File: config.mk
export PLATFORM = ihp-sg13g2
export DESIGN_NAME = counter_74x163
export DESIGN_NICKNAME = d
export VERILOG_FILES = /design/src/rtl/counter_74x163.sv
export SDC_FILE = /design/constraint.sdc
export NUM_CORES = 1
export LEC_CHECK = 0
export BUFFER_PORTS_ARGS = -buffer_cell sg13g2_buf_2
export CORE_AREA = 25 25 88 91
export CTS_CLUSTER_SIZE = 6
export DETAILED_ROUTE_END_ITERATION = 8
export DIE_AREA = 0 0 113 116
export PLACE_DENSITY = 0.3
export SYNTH_ARGS = -nofsm -noshare
export SYNTH_HDL_FRONTEND = slang
export SYNTH_SLANG_ARGS = --single-unit
File: constraint.sdc
create_clock -name CLK -period 0.8 [get_ports CLK]
set_input_delay 0.16 -clock CLK [delete_from_list [all_inputs] [get_ports CLK]]
set_output_delay 0.16 -clock CLK [all_outputs]
set_load 0.02 [all_outputs]
File: src/rtl/counter_74x163.sv
// Synchronous 4-bit-style binary counter modelled on the 74x163: clear, load, count, hold.
// Define COUNTER_74X163_SYNC_EN to pass the control inputs through 2-flop synchronizers.
module counter_74x163 #(
  parameter int WIDTH = 4
) (
  input  logic             CLK,
  input  logic             RST,
  input  logic             CLR_N,
  input  logic             LOAD_N,
  input  logic             ENP,
  input  logic             ENT,
  input  logic [WIDTH-1:0] D,
  output logic [WIDTH-1:0] Q,
  output logic             RCO
);

  localparam logic [3:0] CTL_IDLE = 4'b1100;  // {CLR_N, LOAD_N, ENP, ENT} all inactive

  logic             clr_n_eff;
  logic             load_n_eff;
  logic             enp_eff;
  logic             ent_eff;
  logic [WIDTH-1:0] count_p0;

  function automatic logic [WIDTH-1:0] next_count(
    input logic [WIDTH-1:0] cur,
    input logic [WIDTH-1:0] din,
    input logic             clr_n,
    input logic             load_n,
    input logic             enp,
    input logic             ent
  );
    logic [WIDTH-1:0] nxt;
    nxt = cur;
    if (!clr_n)          nxt = '0;
    else if (!load_n)    nxt = din;
    else if (enp && ent) nxt = cur + WIDTH'(1);  // natural wrap, no saturation
    return nxt;
  endfunction

`ifdef COUNTER_74X163_SYNC_EN
  logic [3:0] ctl_p0;
  logic [3:0] ctl_p1;

  // Synchronizer stages: raw pins -> ctl_p0 -> ctl_p1
  always_ff @(posedge CLK) begin
    if (RST) begin
      ctl_p0 <= CTL_IDLE;
      ctl_p1 <= CTL_IDLE;
    end else begin
      ctl_p0 <= {CLR_N, LOAD_N, ENP, ENT};
      ctl_p1 <= ctl_p0;
    end
  end

  assign {clr_n_eff, load_n_eff, enp_eff, ent_eff} = ctl_p1;
`else
  assign {clr_n_eff, load_n_eff, enp_eff, ent_eff} = {CLR_N, LOAD_N, ENP, ENT};
`endif

  // Count register stage
  always_ff @(posedge CLK) begin
    if (RST) count_p0 <= '0;
    else     count_p0 <= next_count(count_p0, D, clr_n_eff, load_n_eff, enp_eff, ent_eff);
  end

  assign Q   = count_p0;
  assign RCO = ent_eff && (count_p0 == {WIDTH{1'b1}});

endmodule

==> results of run 1 <==
[kinds of logic (layout without fill, tap and decap cells)]
| family | after synthesis | count (layout) | share of synthesized area |
|---|---|---|---|
| and+or+nand+nor | 9 | 9 | 0.211 |
| AOI/OAI and AO/OA | 7 | 7 | 0.154 |
| xor gates and xnor gates | 4 | 4 | 0.141 |
| DFF | 4 | 4 | 0.476 |
| other | 1 | 4 | 0.0176 |
| buffers and inverters | 0 | 23 | 0 |
[layout by cell type, fill, tap and decap left out]
| cell | n |
|---|---|
| a21oi_1 | 4 |
| and2_1 | 2 |
| and4_1 | 1 |
| buf_1 | 5 |
| buf_2 | 17 |
| buf_8 | 1 |
| dfrbpq_1 | 2 |
| dfrbpq_2 | 2 |
| nand2_1 | 1 |
| nand2_2 | 1 |
| nand3_1 | 1 |
| nand4_1 | 1 |
| nor2_1 | 1 |
| nor2b_1 | 1 |
| o21ai_1 | 3 |
| tiehi | 4 |
| xor2_1 | 4 |
[cell type report]
class / count / share of cell area
clock buffers: 3 / 0.0418
multi-input cells: 20 / 0.320
flip-flops and latches: 4 / 0.306
tie cells: 4 / 0.0446
repair buffers: 20 / 0.287
[critical path, stage by stage, from the launching register on]
cell and delay [ps]:
dfrbpq_2 190, and4_1 160, and2_1 110, buf_8 80
[routing by layer]
layer	track usage	share of wire
Metal5	0	0
Metal4	0	0.0041
Metal3	0.0255	0.60
Metal2	0.0299	0.39
[power by group through the flow]
stage / sequential, mW / clock (mW) / combinational (mW)
after floorplan: 0.293 / 0 / 0.0159
after global placement: 0.288 / 0 / 0.0548
after detailed placement: 0.287 / 0 / 0.0539
after CTS: 0.286 / 0.125 / 0.0571
after global routing: 0.286 / 0.143 / 0.0636
final: 0.286 / 0.122 / 0.0564
[worst max path at each step]
| stage | startpoint | to | cells after the start |
|---|---|---|---|
| 2_1_floorplan | Q[1] | Q[3] | 4 |
| 3_3_place_gp | ENT | RCO | 4 |
| 3_5_place_dp | ENT | Q[3] | 5 |
| 4_1_cts | Q[0] | RCO | 3 |
| 5_1_grt | Q[1] | RCO | 3 |
| 6_report | Q[0] | RCO | 3 |
[through the flow]
step / hold slack [ps] / util
CTS: 214 / 0.160
global placement: 365 / 0.143
global route: 234 / 0.162
finish: 217 / 0.162
floorplan: 231 / -
detailed placement: 361 / 0.143
[timing repair]
item | 4_1_cts | 5_1_grt
pin swaps | 1 | 3
setup buffers | 3 | 1
endpoints found under the hold margin | 0 | 0
gates resized for setup | 3 | 1
hold buffers | 0 | 0
gates cloned | 0 | 0
setup endpoints to repair | 1 | 3
==> Implementation_results.wiki, run 1 <==
{| class="wikitable"
! Metric !! Value
|-
| Worst Path Required || 640 ps
|-
| Post-DRT Antenna Nets || 0
|-
| Non-Filler Instances || 51
|-
| Total number of H-tree levels || 1
|-
| Vias in the first global route || a little under 300
|-
| Routed wire length on Metal3 || roughly 720 µm
|-
| Hold Crit Start || D[2]
|-
| Largest fanout of any net on the critical path || 3
|-
| Category of the worst setup path capture point || primary output
|-
| Area share of the largest cell type after synthesis || 0.476
|-
| Total length of routed Metal4 wires || 5 µm
|-
| Worst Setup Path Type || reg -> out
|-
| Sequential power share || 0.616
|-
| Io pins || 15
|-
| Clock slew at reported path FFs || approximately 30 ps
|-
| Final Max Slew Viols || 0
|-
| Initial core utilization || 0.103
|-
| DRC || 0
|-
| CTS sink count || 4
|-
| Latest clock arrival within the worst-skew pair || between 100 and 150 ps
|-
| Die area || 0.0131 mm²
|-
| Clock skew || about 1.6 ps
|-
| Internal power consumption || about 0.38 mW
|-
| Total of buffers placed on input and output ports || 14
|-
| Part of the Yosys area used for sequential elements || 0.476
|-
| Largest net degree at the start of global routing || 9
|-
| Static Leakage || roughly 210 nW
|-
| Capture instance of the worst register-to-register path || Q[3]
|-
| Number of clock buffers inserted by TritonCTS || 3
|-
| Pre-Repair DR Iteration Count || 3
|-
| Total routing resource utilization after global routing || 0.0138
|-
| Final cell area excluding filler cells || 651 µm²
|-
| Routability congestion estimate || 0.493
|-
| Wl on Metal2 || 475 µm
|-
| Worst setup slack after placement || 28.8 ps
|-
| Maximum operating frequency || 1200 MHz
|-
| Root buf cell || buf_2
|-
| Cell types occupying the most area after synthesis || dfrbpq_1 (48%), xor2_1 (14%), a21oi_1 (8.8%)
|-
| Overall die width || 113 µm
|-
| Final Hold Fails || 0
|-
| Flops & latches, synth || 4
|-
| Post-DP Area || ~580 µm²
|-
| Logic gate share of total power || 0.122
|-
| Worst slew pin tran || 164 ps
|-
| Overall Power || 0.464 mW
|-
| Fin crit period || 836 ps
|-
| Critical R2R Launch || Q[0]
|-
| Average cell area after synthesis || 16.5 µm²
|-
| Critical path arrival || 680 ps
|-
| Number of buffers between clock root and the deepest sink || 2
|-
| Fraction of power consumed by the clock network || 0.262
|-
| Worst relative slew slack || 0.934
|-
| Least setup slack across all paths after layout || -36.1 ps
|-
| Switching power || 0.0810 mW
|-
| Core area || 0.00401 mm²
|-
| Tapcell Cnt || 0
|-
| Synthesis Warnings || 1
|-
| Setup total negative slack || -55.2 ps
|-
| Routed via count || 256
|-
| Cell area power density || 712 mW/mm²
|-
| Total wire length after detailed routing || 1210 µm
|-
| Combined area of the multi-input logic cells || 209 µm²
|-
| Worst VDD drop || 2.86 mV
|-
| Number of max-fanout violations in the final report || 0
|-
| CTS tree || built
|-
| Critical path launch point type || register
|-
| List of most frequent post-synthesis cells || a21oi_1 (4), dfrbpq_1 (4), xor2_1 (4)
|-
| Starting DRT DRC Count || 9
|-
| Cell variety after synth || 13
|-
| Wirelength per Cell || 23.6 µm
|-
| Die outline height || 116 µm
|-
| GR Overflow Total || 0
|-
| Mapped cell area || 412 µm²
|-
| Switching share of total power || 0.175
|-
| Fraction of layout instances using a drive strength above 1 || 0.412
|-
| Diodes inserted || 0
|-
| Setup repair after global routing missed its margin || yes
|-
| Final setup violation count || 2
|-
| Cell depth of the worst min-delay path || 3
|-
| Top cell type by total area after synthesis || dfrbpq_1
|-
| Site Rows || 17
|-
| Worst min-delay path category || in -> reg
|-
| Logic depth of the worst register-to-register path || 6
|-
| Max-capacitance violation count || 0
|-
| WHS Endpoint || Q[2]
|-
| Total number of nets in the final design || 63
|-
| Reg2reg setup slack || -20 ps
|-
| Instance count of the mapped netlist || 25
|-
| First-pass GRT wire length || between 1500 and 2000 µm
|-
| Status || complete, but fails checks
|-
| Violations in the final reports || negative setup slack
|-
| Register Area || 200 µm²
|-
| Number of fill cells in the layout || about 300
|-
| Largest register FFs || 4
|-
| Routed via count divided by cell count || 5.02
|-
| Period Utilization, post-route || 1.05
|-
| Placed cell count || 44
|-
| Most used flip-flop cell after synthesis || dfrbpq_1
|-
| Number of antenna violations at the first check in global routing || 0
|-
| Area growth from synthesis to final layout || 58.1%
|}
(Power assumes the default switching activity.)
==> inputs of run 2 (changes only) <==
==> constraint.sdc (replaced) <==
create_clock -name CLK -period 0.8 [get_ports CLK]
set_input_delay 0.16 -clock CLK [delete_from_list [all_inputs] [get_ports CLK]]
set_output_delay 0.16 -clock CLK [all_outputs]
set_load 0.01 [all_outputs]
==> run 2 against run 1 <==
Net effect:
- combinational power fell by 4.1%
- final cell count did not move
- register-to-register slack improved by 60 ps
- core utilization fell by 0.36 points
- clock power barely moved
- sequential power barely moved
- the run still ends with negative setup slack unresolved
- non-clock buffer count did not move
- design area fell by 2.2%
- first-iteration DRC count rose by 33%
==> Implementation_results.wiki, run 2 (synthesis results as in run 1) <==
{| class="wikitable"
! Metric !! Value
|-
| Total of buffers placed on input and output ports || 14 (unchanged)
|-
| Clock skew || 1.12 ps (-0.508 ps)
|-
| Fin crit period || 815 ps (-20.9 ps)
|-
| Number of clock buffers inserted by TritonCTS || 3 (unchanged)
|-
| DRC || 0 (unchanged)
|-
| Die area || 0.0131 mm² (unchanged)
|-
| Critical path launch point type || register
|-
| Final Hold Fails || 0 (unchanged)
|-
| Site Rows || 17 (unchanged)
|-
| Final Max Slew Viols || 0 (unchanged)
|-
| Number of max-fanout violations in the final report || 0 (unchanged)
|-
| Io pins || 15 (unchanged)
|-
| Critical path arrival || 660 ps (-20 ps)
|-
| Initial core utilization || 0.103 (unchanged)
|-
| Worst path slowest cell || dfrbpq_2
|-
| Maximum operating frequency || 1230 MHz (+2.6%)
|-
| Pre-Repair DR Iteration Count || 2 (-1)
|-
| Routed via count || 242 (-5.5%)
|-
| Core area || 0.00401 mm² (unchanged)
|-
| Setup total negative slack || -15.2 ps (+40.0 ps)
|-
| Cell area power density || 728 mW/mm² (+2.3%)
|-
| Max-capacitance violation count || 0 (unchanged)
|-
| Overall die width || 113 µm (unchanged)
|-
| Static Leakage || 212 nW (+0.11%)
|-
| Diodes inserted || 0 (unchanged)
|-
| Vias in the first global route || 270 (-6.6%)
|-
| Cell depth of the worst min-delay path || 2 (-1)
|-
| CTS sink count || 4 (unchanged)
|-
| Post-DP Area || 590 µm² (+2.5%)
|-
| Fraction of layout instances using a drive strength above 1 || 0.412 (unchanged)
|-
| Starting DRT DRC Count || 12 (+3)
|-
| Most common cell after layout, fill and taps aside || buf_2
|-
| Die outline height || 116 µm (unchanged)
|-
| Root buf cell || buf_2
|-
| Worst VDD drop || 5.30 mV (+85%)
|-
| Placed wire-length estimate after detailed placement || 996 µm
|-
| Setup repair after global routing missed its margin || yes
|-
| Largest net degree at the start of global routing || 9 (unchanged)
|-
| Latest clock arrival within the worst-skew pair || 140 ps (about the same)
|-
| Total number of nets in the final design || 63 (unchanged)
|-
| Worst Path Required || 640 ps (about the same)
|-
| Category of the worst setup path capture point || primary output
|-
| Logic depth of the worst register-to-register path || 5 (-1)
|-
| Status || complete, but fails checks
|-
| Total routing resource utilization after global routing || 0.0131 (-0.000705)
|-
| Worst setup slack after placement || 33.9 ps (+5.14 ps)
|-
| WHS Endpoint || Q[2]
|-
| CTS tree || built
|-
| First-pass GRT wire length || 1630 µm (-5.0%)
|-
| GR Overflow Total || 0 (unchanged)
|-
| Worst path max stage delay || 190 ps (about the same)
|-
| Worst min-delay path category || in -> reg
|-
| Total number of H-tree levels || 1 (unchanged)
|-
| Final setup violation count || 1 (-1)
|-
| Period Utilization, post-route || 1.02 (-0.0261)
|-
| Routability congestion estimate || 0.491 (-0.22%)
|-
| Largest fanout of any net on the critical path || 3 (unchanged)
|-
| Least setup slack across all paths after layout || -15.2 ps (+20.9 ps)
|-
| Number of hold buffers added after CTS || 0 (unchanged)
|-
| Critical R2R Launch || Q[1]
|-
| Reg2reg setup slack || 40 ps (+60 ps)
|-
| Largest register FFs || 4 (unchanged)
|-
| Worst Setup Path Type || reg -> out
|-
| Worst slew pin tran || 149 ps (-15.3 ps)
|-
| Area growth from synthesis to final layout || 54.6%
|-
| Highest-count cells in the layout ignoring fill and taps || buf_2 (18), buf_1 (5), tiehi (4), xor2_1 (4), a21oi_1 (4)
|-
| Worst relative slew slack || 0.941 (+0.00611)
|-
| Violations in the final reports || negative setup slack
|-
| Final cell area excluding filler cells || 637 µm² (-2.2%)
|-
| Post-DRT Antenna Nets || 0 (unchanged)
|-
| Wirelength per Cell || 22.6 µm (-4.3%)
|-
| Tapcell Cnt || 0 (unchanged)
|-
| Routed via count divided by cell count || 4.75 (-5.5%)
|-
| Number of buffers between clock root and the deepest sink || 2 (unchanged)
|-
| Number of antenna violations at the first check in global routing || 0 (unchanged)
|-
| Total wire length after detailed routing || 1150 µm (-4.3%)
|-
| Clock slew at reported path FFs || 30 ps (about the same)
|-
| Hold Crit Start || LOAD_N
|-
| Cells along the critical path || and4_1 > and2_1 > buf_2
|-
| Capture instance of the worst register-to-register path || Q[3]
|}
==> run 2: timing repair <==
item | in CTS | in global routing
setup buffers | 1 | 1
endpoints found under the hold margin | 0 | 0
pin swaps | 2 | 3
resized for setup | 1 | 2
endpoints found under the setup margin | 1 | 3
==> run 2: worst max-delay path by stage <==
stage / depth (start not counted) / startpoint / slack (ps) / endpoint
floorplan: 4 / Q[1] / 70 / Q[3]
global placement: 5 / ENT / 20 / Q[3]
detailed placement: 5 / ENT / 30 / Q[3]
CTS: 3 / Q[2] / -40 / RCO
global route: 3 / Q[1] / -50 / RCO
finish: 3 / Q[1] / -20 / RCO
==> run 2: metrics by stage <==
step	hold slack [ps]	util	std cells	power, mW
after floorplan	231	-	28	0.306
after global placement	364	0.147	46	0.341
after detailed placement	366	0.147	46	0.340
after CTS	222	0.156	50	0.466
after global routing	232	0.159	51	0.486
final	221	0.159	51	0.464
==> run 2: layer usage <==
| layer | part of all wire | track usage | up-vias | wire length (µm) |
|---|---|---|---|---|
| Metal1 | - | - | 139 | - |
| Metal2 | 0.39 | 0.0267 | 103 | 449 |
| Metal3 | 0.61 | 0.0255 | 0 | 703 |
| Metal4 | 0 | 0 | 0 | 0 |
| Metal5 | 0 | 0 | - | 0 |
==> run 2: worst max-delay path: cells and delay by family (launching register included) <==
family                 cells  cell delay [ps]
buffers and inverters      1               80
DFF                        1              190
and+or+nand+nor            2              250
==> run 2: where the power goes <==
part	switching, mW	internal [mW]
sequential	0.00291	0.283
combinational	0.0261	0.0280
clock	0.0508	0.0731
==> run 2: cell type report <==
class / count / area, µm²
multi-input cells: 20 / 209
flip-flops and latches: 4 / 200
repair buffers: 20 / 172
tie cells: 4 / 29.0
clock buffers: 3 / 27.2
fillers: 302 / 3370
==> inputs of run 3 (changes only) <==
Clock period 0.8 ns to 1 ns, I/O delays scaled along.
==> run 3 against run 2 <==
Net effect:
- highest routed layer unchanged
- flip-flop and latch count did not move
- global-route usage is essentially flat
- non-clock buffer count fell by 6
- clock skew increased by 1.6 ps
- critical path depth unchanged
- largest power group unchanged
- setup slack gained 97 ps
- the run now ends clean
- sequential share of layout area grew 2.0 points
- core utilization is 1.2 points lower
==> Implementation_results.wiki, run 3 (synthesis results as in run 1) <==
{| class="wikitable"
! Metric !! Value
|-
| Root buf cell || buf_2
|-
| Max-capacitance violation count || 0 (unchanged)
|-
| Pre-Repair DR Iteration Count || 2 (unchanged)
|-
| Worst Setup Path Type || reg -> out
|-
| Worst min-delay path category || in -> reg
|-
| Worst path slowest cell || dfrbpq_1
|-
| Starting DRT DRC Count || 11 (-1)
|-
| Setup total negative slack || 0 ps (+15.2 ps)
|-
| Worst path max stage delay || 230 ps (+40 ps)
|-
| Number of buffers between clock root and the deepest sink || 2 (unchanged)
|-
| Maximum operating frequency || 1090 MHz
|-
| Vias in the first global route || 270 (unchanged)
|-
| Logic gate share of total power || 0.101 (-0.016)
|-
| Final setup violation count || 0 (-1)
|-
| Clock slew at reported path FFs || 30 ps (about the same)
|-
| Routed via count divided by cell count || 5.09 (+7.2%)
|-
| Total number of H-tree levels || 1 (unchanged)
|-
| Initial core utilization || 0.103 (unchanged)
|-
| Critical path launch point type || register
|-
| Worst Path Required || 800 ps (+160 ps)
|-
| Category of the worst setup path capture point || primary output
|-
| Core area || 0.00401 mm² (unchanged)
|-
| Total routing resource utilization after global routing || 0.0127 (-0.000391)
|-
| Count of instances resized after the clock tree is built || 0 (-1)
|-
| Die area || 0.0131 mm² (unchanged)
|-
| Number of buffers and inverters on the critical path || 1 (unchanged)
|-
| Post-CTS Setup Bufs || 0 (-1)
|-
| Grt Metal2 use || 0.0264 (-0.000352)
|-
| Overall die width || 113 µm (unchanged)
|-
| First-pass GRT wire length || 1600 µm (-1.8%)
|-
| Most common cell after layout, fill and taps aside || buf_2
|-
| Final Hold Fails || 0 (unchanged)
|-
| Metal4 demand-to-capacity share in global routing || 0 (unchanged)
|-
| Global-route track usage on Metal3 || 0.0244 (-0.00112)
|-
| Largest register FFs || 4 (unchanged)
|-
| Number of hold buffers added after CTS || 0 (unchanged)
|-
| Period Utilization, post-route || 0.918
|-
| Sequential power share || 0.628 (+0.012)
|-
| Switching power || 0.0621 mW (-22%)
|-
| Clock skew || 2.73 ps (+1.61 ps)
|-
| Tapcell Cnt || 0 (unchanged)
|-
| DRC || 0 (unchanged)
|-
| Number of antenna violations at the first check in global routing || 0 (unchanged)
|-
| Internal power consumption || 0.303 mW (-21%)
|-
| Fin crit period || 918 ps
|-
| Cell family with most CP delay || simple AND/OR/NAND/NOR gates
|-
| Status || complete, no violations
|-
| Largest net degree at the start of global routing || 9 (unchanged)
|-
| CTS sink count || 4 (unchanged)
|-
| Routed via count || 229 (-5.4%)
|-
| Highest-count cells in the layout ignoring fill and taps || buf_2 (17), dfrbpq_1 (4), tiehi (4), xor2_1 (4), a21oi_1 (4)
|-
| Cell area power density || 621 mW/mm² (-15%)
|-
| Most utilized layer in the global route result || Metal2
|-
| Cells along the critical path || and4_1 > and2_1 > buf_2
|-
| Area growth from synthesis to final layout || 42.7%
|-
| Worst VDD drop || 2.14 mV (-60%)
|-
| Total of buffers placed on input and output ports || 14 (unchanged)
|-
| Total wire length after detailed routing || 1090 µm (-5.2%)
|-
| Routability congestion estimate || 0.492 (+0.20%)
|-
| Fraction of power consumed by the clock network || 0.271 (+0.004)
|-
| Final Util || 0.147 (-0.0122)
|-
| Post-DRT Antenna Nets || 0 (unchanged)
|-
| Io pins || 15 (unchanged)
|-
| Fraction of layout instances using a drive strength above 1 || 0.400 (-0.0118)
|-
| Wirelength per Cell || 24.3 µm (+7.4%)
|-
| Static Leakage || 213 nW (+0.68%)
|-
| CTS tree || built
|-
| Die outline height || 116 µm (unchanged)
|-
| Setup repair after global routing missed its margin || no
|-
| Worst slew pin tran || 146 ps (-3.52 ps)
|-
| Critical path arrival || 720 ps (+60 ps)
|-
| Site Rows || 17 (unchanged)
|-
| Diodes inserted || 0 (unchanged)
|-
| Worst relative slew slack || 0.942 (+0.00141)
|-
| Number of max-fanout violations in the final report || 0 (unchanged)
|-
| Latest clock arrival within the worst-skew pair || 140 ps (about the same)
|-
| Largest fanout of any net on the critical path || 5 (+2)
|-
| GR Overflow Total || 0 (unchanged)
|-
| Final Max Slew Viols || 0 (unchanged)
|-
| Number of clock buffers inserted by TritonCTS || 3 (unchanged)
|-
| Switching share of total power || 0.170 (-0.00181)
|-
| Total number of nets in the final design || 57 (-9.5%)
|}
-- run 3: cell types whose count changed in the layout (fill, tap and decap cells not counted), sizes merged --
cell  previous run  this run
buf             23        17
-- run 3: path summary, 6_finish.rpt --
path / end / cells past startpoint / start / slack, ps
worst max-delay path: RCO / 3 / Q[0] / 80
worst min-delay path: Q[2] / 2 / LOAD_N / 260
worst max register to register: Q[3] / 4 / Q[0] / 230
worst min register to register: Q[1] / 2 / Q[1] / 390
-- run 3: metrics by stage --
step | hold slack (ps) | instances | area [µm²] | setup WS, ps | total power, mW
final | 258 | 45 | 588 | 81.7 | 0.365
after global routing | 271 | 45 | 588 | 14.1 | 0.382
after CTS | 259 | 45 | 588 | 68.0 | 0.366
after detailed placement | 391 | 42 | 561 | 166 | 0.269
after global placement | 400 | 42 | 561 | 164 | 0.270
after floorplan | 271 | 28 | 434 | 270 | 0.245
-- run 3: final cells by class --
| class | instances | area, µm² |
|---|---|---|
| fillers | 309 | 3420 |
| multi-input cells | 20 | 209 |
| flip-flops and latches | 4 | 196 |
| repair buffers | 14 | 127 |
| tie cells | 4 | 29.0 |
| clock buffers | 3 | 27.2 |
-- run 3: per-layer routing --
layer | vias up | routed length [µm]
Metal1 | 127 | -
Metal2 | 102 | 397
Metal3 | 0 | 696
Metal4 | 0 | 0
Metal5 | - | 0
-- run 3: power groups by stage --
stage                     registers [mW]  clock network, mW  logic (mW)
final                              0.229             0.0988      0.0369
after global routing               0.230              0.109      0.0428
after CTS                          0.229             0.0985      0.0378
after detailed placement           0.231                  0      0.0376
after global placement             0.232                  0      0.0383
after floorplan                    0.232                  0      0.0127
